===== src/rtl/ddr_line_master.sv =====
// ddr_line_master: moves one cache line (1..LINE_WORDS 32-bit words) between a
// local flop line buffer and the DDR controller's AXI4-style arw/w/b/r user port.
// The client fills or drains the buffer while idle, then issues one request.
module ddr_line_master #(
  parameter int ADDR_BITS  = 27,
  parameter int LINE_WORDS = 8,
  parameter int LEN_BITS   = 3,
  parameter int TIMEOUT    = 1023
) (
  input  logic                 clk,
  input  logic                 reset_n,
  // client request
  input  logic                 req_valid,
  output logic                 req_ready,
  input  logic                 req_write,
  input  logic [ADDR_BITS-1:0] req_addr,
  input  logic [LEN_BITS-1:0]  req_len,
  input  logic                 req_id,
  output logic                 done,
  output logic                 err,
  output logic                 hang,
  // client buffer access
  input  logic                 buf_we,
  input  logic [LEN_BITS-1:0]  buf_waddr,
  input  logic [31:0]          buf_wdata,
  input  logic [LEN_BITS-1:0]  buf_raddr,
  output logic [31:0]          buf_rdata,
  // controller address channel
  output logic                 arw_valid,
  input  logic                 arw_ready,
  output logic [ADDR_BITS-1:0] arw_addr,
  output logic [7:0]           arw_len,
  output logic                 arw_write,
  output logic                 arw_id,
  // controller write data channel
  output logic                 wvalid,
  input  logic                 wready,
  output logic                 wlast,
  output logic [31:0]          wdata,
  // controller write response channel
  input  logic                 bvalid,
  output logic                 bready,
  input  logic                 bid,
  // controller read data channel
  input  logic                 rvalid,
  output logic                 rready,
  input  logic                 rlast,
  input  logic [31:0]          rdata,
  input  logic                 rid
);

  typedef enum logic [2:0] {
    S_IDLE, S_ADDR, S_WDATA, S_WRESP, S_RDATA, S_DONE
  } state_t;

  // Word-aligned byte address: the two lowest address bits never reach the controller.
  localparam logic [ADDR_BITS-1:0] ADDR_MASK = ~ADDR_BITS'(3);
  localparam logic [9:0]           TMO_MAX   = 10'(TIMEOUT);
  localparam logic [9:0]           TMO_LAST  = 10'(TIMEOUT - 1);

  state_t                state, state_next;
  logic [ADDR_BITS-1:0]  addr_q;
  logic [LEN_BITS-1:0]   len_q;
  logic                  write_q;
  logic                  id_q;
  logic [LEN_BITS-1:0]   idx;
  logic                  beat_len_seen;  // read beat number len already stored
  logic                  err_q;
  logic                  hang_q;
  logic [9:0]            tmo_cnt;
  logic [31:0]           line_buf [LINE_WORDS];

  logic idx_last, busy, any_hs;
  logic arw_hs, w_hs, b_hs, r_hs;
  logic eng_we, mem_we;
  logic [LEN_BITS-1:0] mem_waddr;
  logic [31:0]         mem_wdata;

  assign idx_last = (idx == len_q);
  assign arw_hs   = (state == S_ADDR)  && arw_ready;
  assign w_hs     = (state == S_WDATA) && wready;
  assign b_hs     = (state == S_WRESP) && bvalid;
  assign r_hs     = (state == S_RDATA) && rvalid;
  assign any_hs   = arw_hs || w_hs || b_hs || r_hs;
  assign busy     = (state == S_ADDR) || (state == S_WDATA) ||
                    (state == S_WRESP) || (state == S_RDATA);

  // State register.
  // NOTE: sequential state uses non-blocking (<=) so every flop samples pre-edge values.
  always_ff @(posedge clk or negedge reset_n) begin
    if (!reset_n) state <= S_IDLE;
    else          state <= state_next;
  end

  // Next-state decode: one burst per request, never abandoned once started.
  // NOTE: state_next gets a default before the case so no path infers a latch.
  always_comb begin
    state_next = state;
    unique case (state)
      S_IDLE:  if (req_valid) state_next = S_ADDR;
      S_ADDR:  if (arw_ready) state_next = write_q ? S_WDATA : S_RDATA;
      S_WDATA: if (wready && idx_last) state_next = S_WRESP;
      S_WRESP: if (bvalid) state_next = S_DONE;
      S_RDATA: if (rvalid && rlast) state_next = S_DONE;
      S_DONE:  state_next = S_IDLE;
      default: state_next = S_IDLE;
    endcase
  end

  // Handshake strobes driven purely from the current state.
  always_comb begin
    req_ready = 1'b0;
    arw_valid = 1'b0;
    wvalid    = 1'b0;
    bready    = 1'b0;
    rready    = 1'b0;
    done      = 1'b0;
    unique case (state)
      S_IDLE:  req_ready = 1'b1;
      S_ADDR:  arw_valid = 1'b1;
      S_WDATA: wvalid    = 1'b1;
      S_WRESP: bready    = 1'b1;
      S_RDATA: rready    = 1'b1;  // controller ignores backpressure
      S_DONE:  done      = 1'b1;
      default: ;
    endcase
  end

  // Request latch, beat index and protocol error tracking.
  always_ff @(posedge clk or negedge reset_n) begin
    if (!reset_n) begin
      addr_q        <= '0;
      len_q         <= '0;
      write_q       <= 1'b0;
      id_q          <= 1'b0;
      idx           <= '0;
      beat_len_seen <= 1'b0;
      err_q         <= 1'b0;
    end else begin
      unique case (state)
        S_IDLE: begin
          if (req_valid) begin
            addr_q        <= req_addr & ADDR_MASK;
            len_q         <= req_len;
            write_q       <= req_write;
            id_q          <= req_id;
            idx           <= '0;
            beat_len_seen <= 1'b0;
            err_q         <= 1'b0;
          end
        end
        S_WDATA: begin
          if (wready && !idx_last) idx <= idx + LEN_BITS'(1);
        end
        S_WRESP: begin
          if (bvalid && (bid != id_q)) err_q <= 1'b1;
        end
        S_RDATA: begin
          if (rvalid) begin
            // Beats past len are dropped and flagged; idx stays parked at len.
            if (beat_len_seen)  err_q         <= 1'b1;
            else if (idx_last)  beat_len_seen <= 1'b1;
            else                idx           <= idx + LEN_BITS'(1);
            if (rid != id_q)          err_q <= 1'b1;
            if (rlast && !idx_last)   err_q <= 1'b1;
          end
        end
        default: ;
      endcase
    end
  end

  // Handshake watchdog: counts stalled cycles, raises a sticky hang flag.
  always_ff @(posedge clk or negedge reset_n) begin
    if (!reset_n) begin
      tmo_cnt <= '0;
      hang_q  <= 1'b0;
    end else if (!busy || any_hs || (state_next != state)) begin
      tmo_cnt <= '0;
    end else if (tmo_cnt != TMO_MAX) begin
      tmo_cnt <= tmo_cnt + 10'd1;
      if (tmo_cnt == TMO_LAST) hang_q <= 1'b1;
    end
  end

  // Buffer write port: the read engine owns it during RDATA, the client only in IDLE.
  assign eng_we    = r_hs && !beat_len_seen;
  assign mem_we    = eng_we || ((state == S_IDLE) && buf_we);
  assign mem_waddr = eng_we ? idx   : buf_waddr;
  assign mem_wdata = eng_we ? rdata : buf_wdata;

  // Line buffer storage.
  // NOTE: the buffer array has no reset; its contents survive reset and are
  // always written by the client or the read engine before being used.
  always_ff @(posedge clk) begin
    if (mem_we) line_buf[mem_waddr] <= mem_wdata;
  end

  assign buf_rdata = line_buf[buf_raddr];
  assign wdata     = line_buf[idx];
  assign wlast     = idx_last;
  assign arw_addr  = addr_q;
  assign arw_len   = 8'(len_q);
  assign arw_write = write_q;
  assign arw_id    = id_q;
  assign err       = err_q;
  assign hang      = hang_q;

endmodule


===== config.mk =====
export PLATFORM = ihp-sg13g2
export DESIGN_NAME = ddr_line_master
export DESIGN_NICKNAME = d
export VERILOG_FILES = /design/src/rtl/ddr_line_master.sv
export SDC_FILE = /design/constraint.sdc
export NUM_CORES = 1
export LEC_CHECK = 0
export BUFFER_PORTS_ARGS = -buffer_cell sg13g2_buf_2
export CAP_MARGIN = 5
export CORE_ASPECT_RATIO = 1.25
export CORE_UTILIZATION = 30
export CTS_CLUSTER_SIZE = 7
export DETAILED_ROUTE_END_ITERATION = 8
export GPL_ROUTABILITY_DRIVEN = 0
export SLEW_MARGIN = 40
export SYNTH_ARGS = -nofsm -noshare
export SYNTH_HDL_FRONTEND = slang
export SYNTH_SLANG_ARGS = --single-unit

===== constraint.sdc =====
create_clock -name clk -period 2.8 [get_ports clk]
set_input_delay 0.28 -clock clk [delete_from_list [all_inputs] [get_ports clk]]
set_output_delay 0.28 -clock clk [all_outputs]
set_load 0.01 [all_outputs]

==> metrics.md, run 1 <==
| Metric | Value |
|---|---|
| H-tree Lvls | `3` |
| Synth Cell Area | `29,800 um2` |
| Tightest Pin Transition | `0.734 ns` |
| CTS tree | `done` |
| Antenna violations before repair | `0` |
| Max-cap violation count | `0` |
| Area Overhead vs Synth | `19.2%` |
| Main flop type after synthesis | `dfrbpq_1` |
| Post-CTS setup buffers | `0` |
| Leading cell type by number of instances after synthesis | `mux2_1` |
| Detail Placement HPWL | `45,800 um` |
| Final ANT Viol Nets | `0` |
| Tcrit/Tclk final | `81.3%` |
| Util after Layout | `36.3%` |
| WL final | `60,600 um` |
| Warnings, synthesis | `1` |
| TritonCTS Buffers | `53` |
| Initial DRC count | `415` |
| Die area | `123,000 um2` |
| Via count | `9,994` |
| Cell variety after synth | `37` |
| CTS sink count | `305` |
| Final Hold Viols | `0` |
| Share of the synthesized area in the top cell type | `50.1%` |
| P_leak | `4.16 uW` |
| Nets | `1,726` |
| Peak supply drop | `5.67 mV` |
| Flops & latches, synth | `305` |
| Worst min path class | `primary input to flip-flop` |
| Vias in the first global route | `11,200` |
| Gate count after technology mapping | `1,096` |
| Tapcell Cnt | `0` |
| Crit path DAT | `2.44 ns` |
| Post-Route Setup TNS | `0 ns` |
| Largest net degree at the start of global routing | `9` |
| Max-fanout violation count | `0` |
| Hold buffers post-CTS | `0` |
| Hold WS | `0.192 ns` |
| DRC errors left | `0` |
| Setup violators final | `0` |
| Diode count | `0` |
| CP Launch Type | `flip-flop` |
| Total GRT Usage | `6.42%` |
| Clock latency on the worst-skew pair | `0.28 ns` |
| Global-route wire length before repair | `89,800 um` |
| Post-synth top cells | `mux2_1, dfrbpq_1, mux4_1` |
| RSZ-0062 raised after global routing | `false` |
| CP required | `2.96 ns` |
| Avg Inst Size Synth | `27.2 um2` |
| CP max stage delay | `0.58 ns` |
| Status | `finished clean` |
| Via-to-Cell Ratio | `6.18` |
| I/O pin total | `223` |
| # rows | `92` |
| Fmax achieved | `439 MHz` |
| CP endpoint kind | `flip-flop` |
| CTS Root Cell | `buf_16` |
| TritonRoute pass-1 iters | `4` |
| Drt wl/cell | `37.5 um` |
| Clock slew at reported path FFs | `0.02 ns` |
| Dpl cell area | `32,900 um2` |
| Clock Path Buffers | `3` |
| Total power | `19,400 uW` |
| CP Cell Sequence | `nand2b_2, nor4_2, nand2_1, o21ai_1, buf_2, buf_1, mux2_1` |
| Overflow after GRT | `0` |
| Crit Path Max Fanout | `8` |
| Core footprint | `98,000 um2` |
| Ratio of cells with drive above 1 in the final layout | `18.8%` |
| Die X | `317 um` |
| Skew final | `0.00777 ns` |
| Worst Path Class, Setup | `flip-flop to flip-flop` |
| Effective utilization at floorplan | `30.4%` |
| Buffers on Ports | `213` |
| Final Critical Period | `2.28 ns` |
| Register area share after synthesis | `50.1%` |
| Die Y-Extent | `388 um` |
| Crit-path slowest cell | `nor4_2` |
| Pwr/cell area | `546 nW/um2` |
| Cts repair resizes | `0` |
| Largest area contributor in the netlist | `dfrbpq_1` |
| Final instance area | `35,600 um2` |
| Slew HR | `70.7%` |
| Main area contributors after synthesis | `dfrbpq_1, mux2_1, mux4_1` |
| Max-slew violation count | `0` |
[worst paths after layout]
kind | start | endpoint | slack [ns] | cells past startpoint
max in group asynchronous | reset_n | idx[2]$_DFFE_PN0P_ | 1.84 | 4
max | state[2]$_DFF_PN0_ | line_buf[7][27]$_DFFE_PP_ | 0.52 | 7
min reg2reg | hang$_DFFE_PN0P_ | hang$_DFFE_PN0P_ | 0.29 | 2
max reg2reg | state[2]$_DFF_PN0_ | line_buf[7][27]$_DFFE_PP_ | 0.52 | 7
min in group asynchronous | reset_n | arw_addr[17]$_DFFE_PN0P_ | 0.21 | 1
min | req_addr[26] | arw_addr[26]$_DFFE_PN0P_ | 0.19 | 2
[critical path, delay by kind of cell (launching register included)]
kind	cells	cell delay (ns)
AO/OA/AOI/OAI	1	0.25
AND/OR/NAND/NOR	3	0.90
multiplexers	1	0.23
flip-flops	1	0.27
buffers and inverters	2	0.51
[flip-flops by register name, summed over array words and instances, names as in the netlist]
register and flops:
idx 3, beat_len_seen 1, tmo_cnt 10, err 1, arw_addr 25, line_buf 256, arw_write 1, len_q 3
state 3, arw_id 1, hang 1
[kinds of logic after synthesis]
logic type                share of synthesized area (%)
other                                            0.0487
and+or+nand+nor                                    2.63
xor gates and xnor gates                          0.438
DFF                                                50.1
AOI/OAI and AO/OA                                  1.15
buffers and inverters                              6.01
muxes                                              39.6
[layout by cell type, fill, tap and decap left out, types with 6 or more instances in the layout]
master	n
nand3_1	12
nand2_1	14
tielo	7
buf_2	234
nor2b_1	9
inv_1	11
nor2_1	15
tiehi	256
a21oi_1	10
buf_16	57
xor2_1	7
mux2_1	383
o21ai_1	13
dfrbpq_1	305
buf_1	98
and2_1	6
nor3_1	12
mux4_1	128
a21o_1	6
[layer usage]
metal / routed length (um) / global-route usage [%]
Metal3: 30200 / 11.4
Metal4: 317 / 0.00699
Metal2: 30100 / 14.5
Metal5: 0 / 0
[cell type report]
cell class / count / area [um2]
Sequential cell: 305 / 14900
Tie cell: 263 / 1910
Timing Repair Buffer: 338 / 2950
Inverter: 12 / 67.1
Fill cell: 5915 / 62400
Clock buffer: 58 / 2610
Multi-Input combinational cell: 640 / 13100
[power by group]
group / switching [uW] / internal, uW
combinational: 2080 / 3190
clock: 1420 / 2980
sequential: 980 / 8750
total: 4480 / 14900
[metrics by stage]
stage          setup slack, ns  instances
6_report                 0.524       1616
5_1_grt                  0.201       1616
4_1_cts                  0.384       1616
3_5_place_dp             0.304       1558
3_3_place_gp             0.323       1558
2_1_floorplan             1.39       1357
Note: power is estimated with default switching activity, not from simulation.
==> run 2: changes to the inputs <==
Clock period 2.8 ns to 2.02 ns, I/O delays scaled along.
==> metrics.md, run 2 (same netlist as run 1, synthesis figures left out) <==
| Metric | Value |
|---|---|
| FF-to-FF End | `line_buf[4][22]$_DFFE_PP_` |
| Tcrit/Tclk final | `87.6%` |
| # fillers | `5,871 (-0.74%)` |
| Initial DRC count | `320 (-23%)` |
| Peak supply drop | `14.5 mV (+160%)` |
| Die Y-Extent | `388 um (unchanged)` |
| Sw Share | `23.0% (-0.057 points)` |
| Skew final | `0.00689 ns (-0.000881 ns)` |
| Fmax achieved | `565 MHz` |
| Commonest cells after routing, fill and taps aside | `mux2_1, dfrbpq_1, tiehi, buf_2, mux4_1` |
| Max-cap violation count | `0 (unchanged)` |
| Via count | `10,000 (+0.10%)` |
| Via-to-Cell Ratio | `6.13 (-0.94%)` |
| Hold Path Stages | `2 (unchanged)` |
| Routed wl Metal3 | `30,400 um (+0.83%)` |
| Drt wl/cell | `37.4 um (-0.26%)` |
| Clock latency on the worst-skew pair | `0.28 ns (about the same)` |
| Flop pwr share | `50.1% (about the same)` |
| P_leak | `4.15 uW (-0.15%)` |
| Setup violators final | `0 (unchanged)` |
| Leading cell type in the layout, fill and taps excluded | `mux2_1` |
| TritonCTS Buffers | `53 (unchanged)` |
| Global-route wire length before repair | `89,700 um (-0.18%)` |
| Comb pwr share | `27.4% (+0.2 points)` |
| Hold path start | `req_addr[18]` |
| Total power | `27,000 uW (+39%)` |
| Int Pwr | `20,800 uW (+39%)` |
| Worst min path class | `primary input to flip-flop` |
| Final Critical Period | `1.77 ns` |
| CP Launch Type | `flip-flop` |
| Area Overhead vs Synth | `20.7%` |
| Total GRT Usage | `6.43% (about the same)` |
| H-tree Lvls | `3 (unchanged)` |
| Clock Path Buffers | `3 (unchanged)` |
| Overflow after GRT | `0 (unchanged)` |
| Detail Placement HPWL | `46,600 um (+1.8%)` |
| RSZ-0062 raised after global routing | `false` |
| Die X | `317 um (unchanged)` |
| CP endpoint kind | `primary output` |
| WL final | `61,000 um (+0.79%)` |
| CP required | `1.82 ns (-1.14 ns)` |
| Largest register by flop count | `line_buf` |
| Worst Path Class, Setup | `flip-flop to primary output` |
| Vias in the first global route | `11,300 (+0.37%)` |
| Final ANT Viol Nets | `0 (unchanged)` |
| Largest net degree at the start of global routing | `9 (unchanged)` |
| Nets | `1,743 (+0.98%)` |
| CTS Root Cell | `buf_16` |
| Hold WS | `0.118 ns (-0.0740 ns)` |
| Final worst slack | `0.251 ns (-0.273 ns)` |
| R2r startpoint | `state[2]$_DFF_PN0_` |
| CTS tree | `done` |
| Post-Route Setup TNS | `0 ns (unchanged)` |
| Worst slack, placed | `0.181 ns (-0.123 ns)` |
| Worst reg-to-reg path cell count | `6 (-1)` |
| Max-slew violation count | `0 (unchanged)` |
| # rows | `92 (unchanged)` |
| Max-fanout violation count | `0 (unchanged)` |
| Max reg flops | `256 (unchanged)` |
| DRC errors left | `0 (unchanged)` |
| Pwr/cell area | `749 nW/um2 (+37%)` |
| Tightest Pin Transition | `0.334 ns (-0.400 ns)` |
| Tapcell Cnt | `0 (unchanged)` |
| Metal2 Routed Length | `29,900 um (-0.57%)` |
| Diode count | `0 (unchanged)` |
| Die area | `123,000 um2 (unchanged)` |
| Crit path DAT | `1.57 ns (-0.87 ns)` |
| Top Metal Used | `Metal4` |
| Final Hold Viols | `0 (unchanged)` |
| Core footprint | `98,000 um2 (unchanged)` |
| Crit Path Max Fanout | `8 (unchanged)` |
| Slew HR | `86.7% (+16 points)` |
| Antenna violations before repair | `0 (unchanged)` |
| Clock slew at reported path FFs | `0.02 ns (about the same)` |
| Min-Delay Endpoint | `arw_addr[18]$_DFFE_PN0P_` |
| Metal4 wire len | `721 um (+130%)` |
| Reg2reg setup slack | `0.25 ns (-0.27 ns)` |
| I/O pin total | `223 (unchanged)` |
| Effective utilization at floorplan | `30.4% (unchanged)` |
| Ratio of cells with drive above 1 in the final layout | `21.5% (+2.7 points)` |
| CTS sink count | `305 (unchanged)` |
| Clock power share | `22.6% (about the same)` |
| Status | `finished clean` |
| Switch Pwr | `6200 uW (+39%)` |
| Buffers on Ports | `213 (unchanged)` |
| TritonRoute pass-1 iters | `5 (+1)` |
run 2: cell types whose count changed in the layout (fill, tap and decap cells not counted):
| cell | previous run | this run |
|---|---|---|
| buf_2 | 234 | 249 |
| buf_8 | 4 | 11 |
| buf_4 | 3 | 28 |
| buf_1 | 98 | 68 |
run 2: worst max-delay path, stage by stage, from the launching register on:
cell and delay, ns:
dfrbpq_1 0.24, inv_1 0.23, buf_2 0.23, buf_1 0.25, mux2_1 0.24, buf_2 0.10
run 2: layer usage:
layer | global-route usage (%) | up-vias
Metal3 | 11.5 | 97
Metal5 | 0 | -
Metal1 | - | 5277
Metal4 | 0.0315 | 0
Metal2 | 14.4 | 4630
run 2: repair_timing:
action / 4_1_cts / 5_1_grt
hold endpoints to repair: 0 / 0
hold buffers: 0 / 0
gates resized for setup: 0 / 1
setup buffers: 0 / 0
setup endpoints to repair: 0 / 4
run 2: through the flow:
stage               util, %  instances  area, um2
floorplan                 -       1357      31700
global placement       34.1       1575      33400
detailed placement     34.1       1575      33400
CTS                    36.7       1633      36000
global route           36.7       1633      36000
finish                 36.7       1633      36000
run 2: worst max path at each step:
stage                        from                   endpoint  slack (ns)  depth (start not counted)
2_1_floorplan  idx[2]$_DFFE_PN0P_                   wdata[0]        0.74                          5
3_3_place_gp               rvalid  line_buf[2][17]$_DFFE_PP_        0.23                          7
3_5_place_dp               rvalid  line_buf[2][17]$_DFFE_PP_        0.18                          7
4_1_cts        idx[1]$_DFFE_PN0P_                  wdata[17]        0.07                          5
5_1_grt        idx[1]$_DFFE_PN0P_                   wdata[4]        0.04                          5
6_report       idx[1]$_DFFE_PN0P_                   wdata[4]        0.25                          5
run 2: area by class of cell:
cell class	instances	area, um2	area share (%)
Timing Repair Buffer	355	3390	9.43
Multi-Input combinational cell	640	13100	36.3
Inverter	12	67.1	0.186
Clock buffer	58	2610	7.25
Tie cell	263	1910	5.30
Sequential cell	305	14900	41.5
run 2: power groups by stage:
| stage | combinational [uW] | clock, uW | sequential (uW) |
|---|---|---|---|
| 5_1_grt | 8000 | 6370 | 13700 |
| 3_5_place_dp | 7450 | 0 | 13600 |
| 3_3_place_gp | 7380 | 0 | 13400 |
| 2_1_floorplan | 5330 | 0 | 13100 |
| 6_report | 7380 | 6090 | 13500 |
| 4_1_cts | 7520 | 6150 | 13500 |
==> run 3: changes to the inputs <==
Settings changed: CORE_UTILIZATION 30 to 35.
Clock period 2.02 ns to 1.57 ns, I/O delays scaled along.
==> metrics.md, run 3 (same netlist as run 1, synthesis figures left out) <==
| Metric | Value |
|---|---|
| Setup violators final | `0 (unchanged)` |
| Tapcell Cnt | `0 (unchanged)` |
| Drt wl/cell | `36.2 um (-3.2%)` |
| Leading cell type in the layout, fill and taps excluded | `mux2_1` |
| Tcrit/Tclk final | `93.9%` |
| CP Cell Sequence | `nand2b_2, nor4_2, buf_2, nand3_1, o21ai_1, buf_8, buf_2, mux2_1` |
| Vias in the first global route | `11,200 (-0.98%)` |
| Nets | `1,754 (+0.63%)` |
| Skew final | `0.00504 ns (-0.00185 ns)` |
| # fillers | `4,714 (-20%)` |
| Peak supply drop | `24.1 mV (+66%)` |
| CP Capture Point | `line_buf[3][28]$_DFFE_PP_` |
| Commonest cells after routing, fill and taps aside | `mux2_1, dfrbpq_1, tiehi, buf_2, mux4_1` |
| CP endpoint kind | `flip-flop` |
| Crit path DAT | `1.63 ns (+0.06 ns)` |
| Crit Path Max Fanout | `5 (-3)` |
| Status | `finished clean` |
| Hold buffers post-CTS | `0 (unchanged)` |
| Metal2 Routed Length | `29,500 um (-1.5%)` |
| Global-route wire length before repair | `87,700 um (-2.2%)` |
| Most common cell on crit path | `buf_2` |
| Fmax achieved | `678 MHz` |
| Max-slew violation count | `0 (unchanged)` |
| Worst min path class | `primary input to flip-flop` |
| TritonCTS Buffers | `53 (unchanged)` |
| Effective utilization at floorplan | `35.6% (+5.2 points)` |
| Routed wl Metal3 | `29,600 um (-2.8%)` |
| Die X | `296 um (-6.6%)` |
| Ratio of cells with drive above 1 in the final layout | `22.9% (+1.4 points)` |
| Max-fanout violation count | `0 (unchanged)` |
| Hold WS | `0.0684 ns (-0.0500 ns)` |
| Slew HR | `90.0% (+3.3 points)` |
| Crit-path slowest cell | `o21ai_1` |
| Overflow after GRT | `0 (unchanged)` |
| Buffers on Ports | `213 (unchanged)` |
| Core footprint | `83,700 um2 (-15%)` |
| Via-to-Cell Ratio | `6.03 (-1.6%)` |
| H-tree Lvls | `3 (unchanged)` |
| R2r startpoint | `state[1]$_DFF_PN0_` |
| Clock latency on the worst-skew pair | `0.28 ns (about the same)` |
| Worst Setup SP | `state[1]$_DFF_PN0_` |
| CP max stage delay | `0.20 ns (-0.05 ns)` |
| Pwr/cell area | `955 nW/um2 (+28%)` |
| Largest net degree at the start of global routing | `9 (unchanged)` |
| CP Launch Type | `flip-flop` |
| Antenna violations before repair | `0 (unchanged)` |
| P_leak | `3.25 uW (-22%)` |
| FF-to-FF End | `line_buf[3][28]$_DFFE_PP_` |
| Reg2reg setup slack | `0.1 ns (-0.16 ns)` |
| CP required | `1.73 ns (-0.09 ns)` |
| TritonRoute pass-1 iters | `4 (-1)` |
| Largest register by flop count | `line_buf` |
| Tightest Pin Transition | `0.251 ns (-0.0823 ns)` |
| Worst reg-to-reg path cell count | `8 (+2)` |
| DRC errors left | `0 (unchanged)` |
| # rows | `85 (-7.6%)` |
| Total GRT Usage | `7.17% (+0.74 points)` |
| Initial DRC count | `330 (+3.1%)` |
| Area Overhead vs Synth | `22.4%` |
| Worst Path Class, Setup | `flip-flop to flip-flop` |
| Final ANT Viol Nets | `0 (unchanged)` |
| Clock Path Buffers | `3 (unchanged)` |
| CTS sink count | `305 (unchanged)` |
| Via count | `9,913 (-0.91%)` |
| WL final | `59,500 um (-2.5%)` |
| Die Y-Extent | `361 um (-6.7%)` |
| Detail Placement HPWL | `44,600 um (-4.3%)` |
| Final Critical Period | `1.47 ns` |
| Diode count | `0 (unchanged)` |
| Metal4 wire len | `475 um (-34%)` |
| CTS Root Cell | `buf_16` |
| Max-cap violation count | `0 (unchanged)` |
| Die area | `107,000 um2 (-13%)` |
| Clock slew at reported path FFs | `0.02 ns (about the same)` |
| CTS tree | `done` |
| I/O pin total | `223 (unchanged)` |
| Final Hold Viols | `0 (unchanged)` |
| Max reg flops | `256 (unchanged)` |
| Final instance count without filler cells | `1,644 (+0.67%)` |
| Placed cells | `1,578 (+0.19%)` |
run 3: cell types whose count changed in the layout (fill, tap and decap cells not counted), sizes merged:
cell | previous run | this run
buf | 413 | 424
run 3: where the power goes:
part	total (uW)	switching, uW	internal (uW)
sequential	17300	1720	15600
combinational	9730	3750	5990
clock	7840	2520	5320
total	34900	7980	26900
run 3: routing by layer:
| layer | track usage (%) | share of wire (%) | vias to the layer above |
|---|---|---|---|
| Metal5 | 0 | 0 | - |
| Metal2 | 15.9 | 50 | 4546 |
| Metal4 | 0 | 0.80 | 0 |
| Metal3 | 13.0 | 50 | 71 |
| Metal1 | - | - | 5296 |
run 3: timing repair:
| item | CTS | global route |
|---|---|---|
| setup buffers | 5 | 3 |
| resized for setup | 7 | 13 |
| endpoints found under the hold margin | 0 | 0 |
| pin swaps | 2 | 5 |
| setup endpoints to repair | 60 | 112 |
run 3: metrics by stage:
step	utilization (%)	area, um2	setup TNS [ns]	total power, uW	setup WS (ns)
after CTS	43.5	36500	-0.0157	35200	-0.00835
final	43.6	36500	0	34900	0.0951
after global placement	40.3	33800	-0.100	27000	-0.0154
after global routing	43.6	36500	-0.0337	36500	-0.00908
after detailed placement	40.3	33800	-0.469	27200	-0.0290
after floorplan	-	31700	0	23700	0.317
run 3: how the worst min path moves through the flow:
stage | from | endpoint | slack, ns | cells after the start
after floorplan | reset_n | arw_addr[10]$_DFFE_PN0P_ | 0.25 | 0
after global placement | err$_DFFE_PN0P_ | err$_DFFE_PN0P_ | 0.30 | 1
after detailed placement | hang$_DFFE_PN0P_ | hang$_DFFE_PN0P_ | 0.29 | 2
after CTS | req_addr[21] | arw_addr[21]$_DFFE_PN0P_ | 0.02 | 2
after global routing | req_addr[23] | arw_addr[23]$_DFFE_PN0P_ | 0.01 | 2
final | req_addr[21] | arw_addr[21]$_DFFE_PN0P_ | 0.07 | 2
run 3: layout make-up:
cell class | count | area, um2 | area share (%)
tie cells | 263 | 1910 | 5.23
clock buffers | 58 | 2610 | 7.14
inverters | 12 | 67.1 | 0.184
flip-flops and latches | 305 | 14900 | 40.9
repair buffers | 366 | 3910 | 10.7
multi-input cells | 640 | 13100 | 35.8
run 3: worst max-delay path: cells and delay by family (launching register included):
| family | cells | cell delay (ns) |
|---|---|---|
| buf+inv | 3 | 0.42 |
| simple gates | 3 | 0.37 |
| compound gates | 1 | 0.20 |
| flops | 1 | 0.18 |
| mux | 1 | 0.18 |
